===== config.mk =====
export PLATFORM = ihp-sg13g2
export DESIGN_NAME = lsu
export DESIGN_NICKNAME = d
export VERILOG_FILES = /design/src/rtl/lsu.sv
export SDC_FILE = /design/constraint.sdc
export NUM_CORES = 1
export LEC_CHECK = 0
export ABC_AREA = 1
export BUFFER_PORTS_ARGS = -buffer_cell sg13g2_buf_2
export CORE_ASPECT_RATIO = 1.75
export CORE_MARGIN = 24
export CORE_UTILIZATION = 45
export CTS_CLUSTER_SIZE = 4
export DETAILED_ROUTE_END_ITERATION = 8
export PLACE_DENSITY = 0.76
export SLEW_MARGIN = 20
export SYNTH_ARGS = -nofsm -noshare
export SYNTH_HDL_FRONTEND = slang
export SYNTH_SLANG_ARGS = --single-unit

===== constraint.sdc =====
create_clock -name clk -period 4.54 [get_ports clk]
set_clock_uncertainty 0.2 [all_clocks]
set_input_delay 0.681 -clock clk [delete_from_list [all_inputs] [get_ports clk]]
set_output_delay 0.681 -clock clk [all_outputs]
set_load 0.01 [all_outputs]

===== src/rtl/lsu.sv =====
// lsu -- load/store unit between EX and the data-memory bus.
//
// Takes one memory access per instruction from EX, issues it on a req/ack
// bus that may insert any number of wait states, and returns the extended
// load result to writeback. Misaligned or unsupported accesses are flagged
// on mem_fault and never reach the bus.
//
// Ports
//   clk, rst                 clock, async active-high reset
//   ex_valid, ex_mem_ena     EX slot valid / instruction touches memory
//   ex_mem_rw                0 = read, 1 = write
//   ex_funct3                000 B, 001 H, 010 W, 100 BU, 101 HU
//   ex_addr, ex_wdata        byte address, store data (low bits)
//   bus_req/we/addr/be/wdata registered bus request
//   bus_ack, bus_rdata       bus completion and read word
//   mem_rw_o, mem_rdata_o    direction and load result for writeback
//   busy                     stall request to cpu_ctrl (combinational)
//   mem_fault                faulting access in EX (combinational)
//
// state | meaning
// ------+----------------------------------------------------------
// IDLE  | waiting for an access from EX; accepts it in this cycle
// REQ   | bus_req held with stable bus_*; waits for bus_ack
// DONE  | one-cycle completion slot, EX still holds the finished access
module lsu #(
   parameter int ADDR_W = 32,
   parameter int DATA_W = 32
) (
   input  logic              clk,
   input  logic              rst,
   input  logic              ex_valid,
   input  logic              ex_mem_ena,
   input  logic              ex_mem_rw,
   input  logic [2:0]        ex_funct3,
   input  logic [ADDR_W-1:0] ex_addr,
   input  logic [DATA_W-1:0] ex_wdata,
   output logic              bus_req,
   output logic              bus_we,
   output logic [ADDR_W-1:0] bus_addr,
   output logic [3:0]        bus_be,
   output logic [DATA_W-1:0] bus_wdata,
   input  logic              bus_ack,
   input  logic [DATA_W-1:0] bus_rdata,
   output logic              mem_rw_o,
   output logic [DATA_W-1:0] mem_rdata_o,
   output logic              busy,
   output logic              mem_fault
);

   localparam logic MEM_READ = 1'b0;

   typedef enum logic [1:0] {
      S_IDLE,
      S_REQ,
      S_DONE
   } state_t;

   state_t              state_q;
   logic                bus_req_q;
   logic                bus_we_q;
   logic [ADDR_W-1:0]   bus_addr_q;
   logic [3:0]          bus_be_q;
   logic [DATA_W-1:0]   bus_wdata_q;
   logic [2:0]          funct3_q;
   logic [1:0]          off_q;
   logic                mem_rw_q;
   logic [DATA_W-1:0]   mem_rdata_q;

   logic                req_hit;
   logic                fault_c;
   logic                accept;
   logic [3:0]          be_d;
   logic [DATA_W-1:0]   wdata_d;
   logic [DATA_W-1:0]   rdata_d;
   logic [7:0]          byte_sel;
   logic [15:0]         half_sel;

   assign req_hit = ex_valid & ex_mem_ena;

   // Unsigned variants exist only for loads; reserved encodings always fault.
   always_comb begin
      fault_c = 1'b0;
      unique case (ex_funct3)
         3'b000:  fault_c = 1'b0;
         3'b001:  fault_c = ex_addr[0];
         3'b010:  fault_c = |ex_addr[1:0];
         3'b100:  fault_c = ex_mem_rw;
         3'b101:  fault_c = ex_mem_rw | ex_addr[0];
         default: fault_c = 1'b1;
      endcase
   end

   assign accept    = (state_q == S_IDLE) & req_hit & ~fault_c;
   assign mem_fault = (state_q == S_IDLE) & req_hit & fault_c;
   assign busy      = accept | (state_q == S_REQ);

   always_comb begin
      be_d    = 4'b1111;
      wdata_d = ex_wdata;
      unique case (ex_funct3[1:0])
         2'b00: begin
            be_d    = 4'b0001 << ex_addr[1:0];
            wdata_d = {4{ex_wdata[7:0]}};
         end
         2'b01: begin
            be_d    = ex_addr[1] ? 4'b1100 : 4'b0011;
            wdata_d = {2{ex_wdata[15:0]}};
         end
         default: begin
            be_d    = 4'b1111;
            wdata_d = ex_wdata;
         end
      endcase
   end

   // Lane selection uses the offset latched at acceptance, not the live EX
   // address, so the result is independent of what EX does during REQ.
   assign byte_sel = bus_rdata[{off_q, 3'b000} +: 8];
   assign half_sel = off_q[1] ? bus_rdata[31:16] : bus_rdata[15:0];

   always_comb begin
      rdata_d = bus_rdata;
      unique case (funct3_q[1:0])
         2'b00:   rdata_d = {{(DATA_W-8){~funct3_q[2] & byte_sel[7]}}, byte_sel};
         2'b01:   rdata_d = {{(DATA_W-16){~funct3_q[2] & half_sel[15]}}, half_sel};
         default: rdata_d = bus_rdata;
      endcase
   end

   always_ff @(posedge clk or posedge rst) begin
      if (rst) begin
         state_q     <= S_IDLE;
         bus_req_q   <= 1'b0;
         bus_we_q    <= 1'b0;
         bus_addr_q  <= '0;
         bus_be_q    <= 4'b0000;
         bus_wdata_q <= '0;
         funct3_q    <= 3'b000;
         off_q       <= 2'b00;
         mem_rw_q    <= MEM_READ;
         mem_rdata_q <= '0;
      end else begin
         unique case (state_q)
            S_IDLE: begin
               if (accept) begin
                  state_q     <= S_REQ;
                  bus_req_q   <= 1'b1;
                  bus_we_q    <= ex_mem_rw;
                  bus_addr_q  <= {ex_addr[ADDR_W-1:2], 2'b00};
                  bus_be_q    <= be_d;
                  bus_wdata_q <= wdata_d;
                  funct3_q    <= ex_funct3;
                  off_q       <= ex_addr[1:0];
                  mem_rw_q    <= ex_mem_rw;
               end
            end
            S_REQ: begin
               if (bus_ack) begin
                  state_q   <= S_DONE;
                  bus_req_q <= 1'b0;
                  if (!bus_we_q) begin
                     mem_rdata_q <= rdata_d;
                  end
               end
            end
            S_DONE: begin
               state_q <= S_IDLE;
            end
            default: begin
               state_q <= S_IDLE;
            end
         endcase
      end
   end

   assign bus_req     = bus_req_q;
   assign bus_we      = bus_we_q;
   assign bus_addr    = bus_addr_q;
   assign bus_be      = bus_be_q;
   assign bus_wdata   = bus_wdata_q;
   assign mem_rw_o    = mem_rw_q;
   assign mem_rdata_o = mem_rdata_q;

endmodule


==> flow_summary_export.csv, run 1 <==
group,metric,value,unit
outcome,outcome,"finished, violations left",
outcome,violations,"fanout limit",
sta,finalSetupViolCount,0,
critical_path,cp-end-kind,"flop",
critical_path,worstReg2RegStart,"state_q[0]",
layout,fillers,1150,
logic_synthesis,syn_avg_cell_area,15.35,um^2
sta,clock.fmax,0.4555,GHz
floorplanning,tap_cells,0,
critical_path,path_buf_inv,8,
global_routing,grt_start_max_net_pins,17,
hold_path,holdPathEnd,"mem_rdata_o[0]",
placement,gp_congestion,0.5936,
sta,tightest_slew,0.4264,ns
floorplanning,dieArea,37920,um^2
sta,drv_fanout,1,
critical_path,worst_path_largest_cell_delay,0.18,ns
hold_path,whs_path_depth,2,
critical_path,cp-start-kind,"input port",
sta,hold_viol,0,
clock_network,cts_tree,"built",
drt,vias,4945,
critical_path,critical_path.top_delay_family,"buffers and inverters",
clock_network,clock_sinks,107,
floorplanning,pin_count,210,
critical_path,r2r_end,"mem_rdata_o[1]",
critical_path,cpMaxStageDelayCell,"buf_1",
sta,setup_tns,0,ns
logic_synthesis,syn_area,9502,um^2
drt,drtAntennaViolNets,0,
logic_synthesis,yosys-top-cells-area,"dfrbpq_1 (55%), o21ai_1 (10%), nand2_1 (8.2%)",
global_routing,track_usage,0.08605,
floorplanning,fp.dieW,157.8,um
layout,area_growth_syn_to_layout,29.10,%
critical_path,arrival,2.16,ns
clock_network,clockRootBuffer,"buf_8",
floorplanning,coreArea,20680,um^2
hold_path,hp-start,"mem_rdata_o[0]",
sta,period_share,0.4835,
critical_path,reg2reg_depth,7,
clock_network,cts-htree-levels,4,
logic_synthesis,synth_cells,619,
critical_path,ff2ff_setup_slack,2.71,ns
floorplanning,die-height,240.2,um
clock_network,cts_setup_buffers,0,
sta,relSlewSlack,0.8300,
drt,drc,0,
logic_synthesis,ys_top_cells_by_count,"nand2_1 (108), o21ai_1 (108), dfrbpq_1 (107)",
flow_run,max_cap_violations,0,
critical_path,worstPathCellList,"buf_2 -> inv_1 -> o21ai_1 -> o21ai_1 -> nand2_1 -> buf_1 -> buf_1 -> buf_1 -> buf_1 -> buf_1 -> buf_1 -> nand2_1 -> o21ai_1",
critical_path,crit_fanout,8,
critical_path,required,4.50,ns
logic_synthesis,ys_dominant_reg_cell,"dfrbpq_1",
logic_synthesis,synth_seq_area_share,0.5517,
clock_network,post_cts_resized,0,
placement,dpl_worst_slack,2.046,ns
power_and_ir_drop,p_leak,599.3,nW
floorplanning,start_util,0.4594,
drt,dr_wl_metal4,827,um
logic_synthesis,synth_seq_cells,107,
placement,place_hpwl,20.36,mm
logic_synthesis,synth_warnings,1,
global_routing,antenna_found_initial,0,
logic_synthesis,synth_top_area_share,0.5517,
drt,wl_metal2,11.51,mm
logic_synthesis,synth_top_cell_by_area,"dfrbpq_1",
layout,layout-drive-gt1-share,0.2828,
global_routing,grt_pass1_vias,4991,
drt,first_pass_iters,5,
power_and_ir_drop,p_per_area,270.7,nW/um^2
drt,routed_wl,24.29,mm
clock_network,clkTransAtPathRegs,0.03,ns
layout,diodes,0,
placement,io_buffers,207,
clock_network,clockBufferDepth,2,
logic_synthesis,ys_types,23,
clock_network,cts_inserted_buffers,17,
floorplanning,row_count,50,
global_routing,overflow,0,
sta,period_needed,2.195,ns
clock_network,cts_hold_buf,0,
sta,postLayoutSetupSlackWorst,2.345,ns
drt,drtIter0Drc,319,
drt,wl_per_cell,27.70,um
sta,grt_setup_unrepaired,"no",
sta,drv_slew,0,
layout,fin_nets,979,
power_and_ir_drop,ir_worst_vdd,3170,uV
clock_network,insertion_delay,0.30,ns
global_routing,grt_pass1_wl,35.58,mm
critical_path,critPathKind,"in2reg",
drt,vias_per_cell,5.639,
hold_path,min_path_type,"reg2reg",
critical_path,crit_top_cell,"buf_1",
drt,metal3WireLength,11.94,mm
-- where the power goes --
group,total (mW),switching (mW),internal [mW]
Sequential,1.79,0.107,1.68
Combinational,0.731,0.392,0.339
Clock,0.800,0.269,0.530
Total,3.32,0.768,2.55
-- cells in the final DEF, fill, tap and decap left out, drive strengths merged --
master / instances
a21oi: 39
a221oi: 8
a22oi: 4
and2: 1
buf: 289
dfrbpq: 107
inv: 91
nand2: 108
nand2b: 19
nand3: 7
nand3b: 1
nor2: 50
nor2b: 23
nor3: 20
o21ai: 108
tielo: 2
-- tightest hold or removal path: cells and delay by family, from the launching register on --
kind                   cells  cell delay, ns
buffers and inverters      1            0.03
AOI/OAI and AO/OA          1            0.05
DFF                        1            0.17
-- flip-flops by register name (all words and copies together), names as in the netlist --
| signal | cells |
|---|---|
| off_q | 2 |
| state_q | 2 |
| mem_rw_o | 1 |
| bus_wdata | 32 |
| bus_be | 4 |
| bus_addr | 30 |
| mem_rdata_o | 32 |
| bus_req | 1 |
| funct3_q | 3 |
-- worst max-delay path by stage --
stage	endpoint	startpoint	cells after the start	slack, ns
2_1_floorplan	bus_addr[10]	rst	1	1.61
3_3_place_gp	bus_addr[20]	ex_funct3[2]	13	2.11
3_5_place_dp	bus_addr[23]	ex_funct3[2]	13	2.05
4_1_cts	bus_addr[23]	ex_funct3[2]	13	2.35
5_1_grt	bus_addr[23]	ex_funct3[2]	13	2.16
6_report	bus_addr[23]	ex_funct3[2]	13	2.34
-- stage by stage --
stage / total power [mW] / area [um^2] / utilization / instances / hold slack (ns)
6_report: 3.321 / 12270 / 0.5931 / 877 / 0.08802
5_1_grt: 3.471 / 12270 / 0.5931 / 877 / 0.1014
4_1_cts: 3.349 / 12270 / 0.5931 / 877 / 0.08676
3_5_place_dp: 2.540 / 11490 / 0.5555 / 855 / 0.07798
3_3_place_gp: 2.526 / 11490 / 0.5555 / 855 / 0.07632
2_1_floorplan: 2.163 / 9509 / - / 620 / 0.07827
-- cell type report --
class                      instances  area (um^2)  share of cell area
clock buffer                      17        749.3             0.06109
clock inverter                     5        27.22            0.002219
inverter                          86        473.6             0.03860
multi-input combinational        388         3411              0.2781
sequential                       107         5242              0.4273
tie                                2        14.52            0.001183
timing repair buffer             272         2350              0.1915
-- kinds of logic (layout without fill, tap and decap cells) --
family | count (synthesis) | count (layout) | share of synthesized area
buf+inv | 123 | 380 | 0.08860
other cells | 1 | 2 | 0.0007638
compound gates | 159 | 159 | 0.1571
flops | 107 | 107 | 0.5517
simple gates | 229 | 229 | 0.2018
-- layer usage --
| metal | vias to the layer above | track usage | share of wire |
|---|---|---|---|
| Metal1 | 2572 | - | - |
| Metal2 | 2230 | 0.2003 | 0.47 |
| Metal3 | 141 | 0.1471 | 0.49 |
| Metal4 | 2 | 0.001414 | 0.034 |
| Metal5 | - | 0 | 0.00054 |
No activity file was read; power rests on OpenSTA's default activity.
==> run 2: changes to the inputs <==
clock period = 2.2 ns   (was 4.54 ns; I/O delays follow)
==> run 2 against run 1 <==
The run still ends with fanout limit unresolved; critical endpoint is now mem_rdata_o[13]; clock power is 100% higher; design area is 3.9% higher; count of clock-buffer cells in the layout stayed put; register-to-register slack worse by 2.2 ns; critical path type unchanged; total power is 110% higher; die area stayed put.
==> flow_summary_export.csv, run 2 (synthesis gave the netlist of run 1 again) <==
group,metric,value,unit
sta,finalSetupViolCount,0,
sta,relSlewSlack,0.8515,
global_routing,grt_pass1_vias,5006,
sta,period_share,0.8074,
layout,diodes,0,
global_routing,grt_start_max_net_pins,17,
drt,drtAntennaViolNets,0,
sta,grt_setup_unrepaired,"no",
placement,gp_congestion,0.5866,
sta,setup_tns,0,ns
floorplanning,tap_cells,0,
clock_network,clock_sinks,107,
power_and_ir_drop,finalPower,6.882,mW
layout,layout_commonest_cell,"buf_2",
layout,fillers,1083,
floorplanning,fp.dieW,157.8,um
clock_network,cts_tree,"built",
drt,wl_metal2,11.79,mm
clock_network,clockBufferDepth,2,
critical_path,crit_fanout,8,
outcome,outcome,"finished, violations left",
sta,clock.fmax,0.5630,GHz
critical_path,r2r_end,"mem_rdata_o[13]",
sta,drv_fanout,1,
global_routing,antenna_found_initial,0,
layout,regArea,5242,um^2
critical_path,critPathKind,"in2reg",
floorplanning,dieArea,37920,um^2
sta,hold_viol,0,
clock_network,clkTransAtPathRegs,0.03,ns
floorplanning,start_util,0.4594,
hold_path,min_path_type,"in2reg",
critical_path,critPathCapture,"mem_rdata_o[13]",
global_routing,overflow,0,
drt,vias,5099,
power_and_ir_drop,p_per_area,539.9,nW/um^2
drt,dr_wl_metal4,1.113,mm
critical_path,cp-start-kind,"input port",
outcome,violations,"fanout limit",
floorplanning,coreArea,20680,um^2
critical_path,reg2reg_depth,7,
layout,layout-drive-gt1-share,0.2763,
critical_path,cp-end-kind,"flop",
placement,place_hpwl,20.56,mm
drt,wl_per_cell,27.20,um
floorplanning,pin_count,210,
drt,drtIter0Drc,309,
placement,io_buffers,207,
layout,final_cell_mix,"buf_2 (210), nand2_1 (108), o21ai_1 (108)",
drt,metal3WireLength,11.89,mm
drt,routed_wl,24.81,mm
global_routing,grt_pass1_wl,35.57,mm
clock_network,cts-htree-levels,4,
critical_path,startpoint,"bus_ack",
power_and_ir_drop,p_leak,587.0,nW
clock_network,clockRootBuffer,"buf_8",
layout,area_growth_syn_to_layout,34.14,%
drt,first_pass_iters,4,
critical_path,arrival,1.74,ns
flow_run,max_cap_violations,0,
critical_path,required,2.16,ns
drt,drc,0,
sta,tightest_slew,0.3723,ns
clock_network,insertion_delay,0.29,ns
layout,multi_input_area,3411,um^2
floorplanning,row_count,50,
sta,period_needed,1.776,ns
clock_network,cts_inserted_buffers,17,
layout,fin_nets,1014,
power_and_ir_drop,ir_worst_vdd,7731,uV
critical_path,ff2ff_setup_slack,0.55,ns
drt,vias_per_cell,5.591,
floorplanning,die-height,240.2,um
critical_path,worstReg2RegStart,"state_q[0]",
sta,drv_slew,0,
global_routing,track_usage,0.08686,
run 2: layout make-up:
cell class,instances,share of cell area
Multi-Input combinational cell,388,0.2676
Sequential cell,107,0.4112
Timing Repair Buffer,307,0.2218
Tie cell,2,0.001139
Clock buffer,17,0.05879
Clock inverter,5,0.002135
Inverter,86,0.03730
run 2: power by group:
group	internal (mW)	switching [mW]
Combinational	0.726	0.823
Clock	1.09	0.539
Sequential	3.47	0.226
Total	5.29	1.59
run 2: how the worst min path moves through the flow:
stage | from | to | slack, ns | cells after the start
final | ex_addr[24] | bus_addr[24] | 0.02 | 3
after CTS | ex_addr[30] | bus_addr[30] | 0.0006 | 3
after floorplan | funct3_q[0] | funct3_q[0] | 0.08 | 2
after global routing | ex_addr[7] | bus_addr[7] | 0.006 | 3
after global placement | mem_rdata_o[6] | mem_rdata_o[6] | 0.07 | 2
after detailed placement | bus_wdata[13] | bus_wdata[13] | 0.08 | 2
run 2: metal layers:
layer,part of all wire,vias to the layer above,track usage
Metal5,0.00085,-,0
Metal2,0.48,2271,0.2052
Metal4,0.045,4,0.002709
Metal1,-,2650,-
Metal3,0.48,174,0.1450
run 2: worst max-delay path, cell delays in order:
cell and delay (ns):
dlygate4sd3_1 0.35, buf_2 0.09, nand3b_1 0.32, inv_4 0.10
buf_1 0.19, buf_1 0.21, nor2_1 0.07, a21oi_1 0.07
run 2: what timing repair did:
action / 4_1_cts / 5_1_grt
hold endpoints to repair: 22 / 2
resized for setup: 0 / 0
hold buffers: 22 / 2
setup buffers: 0 / 0
run 2: stage by stage:
| stage | hold WS, ns | cells | utilization | cell area, um^2 | setup slack, ns |
|---|---|---|---|---|---|
| final | 0.01701 | 912 | 0.6162 | 12750 | 0.4237 |
| after global routing | 0.005728 | 912 | 0.6162 | 12750 | 0.3616 |
| after CTS | 0.0005946 | 910 | 0.6146 | 12710 | 0.4648 |
| after detailed placement | 0.08093 | 866 | 0.5597 | 11580 | 0.4712 |
| after global placement | 0.07402 | 866 | 0.5597 | 11580 | 0.5296 |
| after floorplan | 0.07827 | 620 | - | 9511 | 0.5254 |
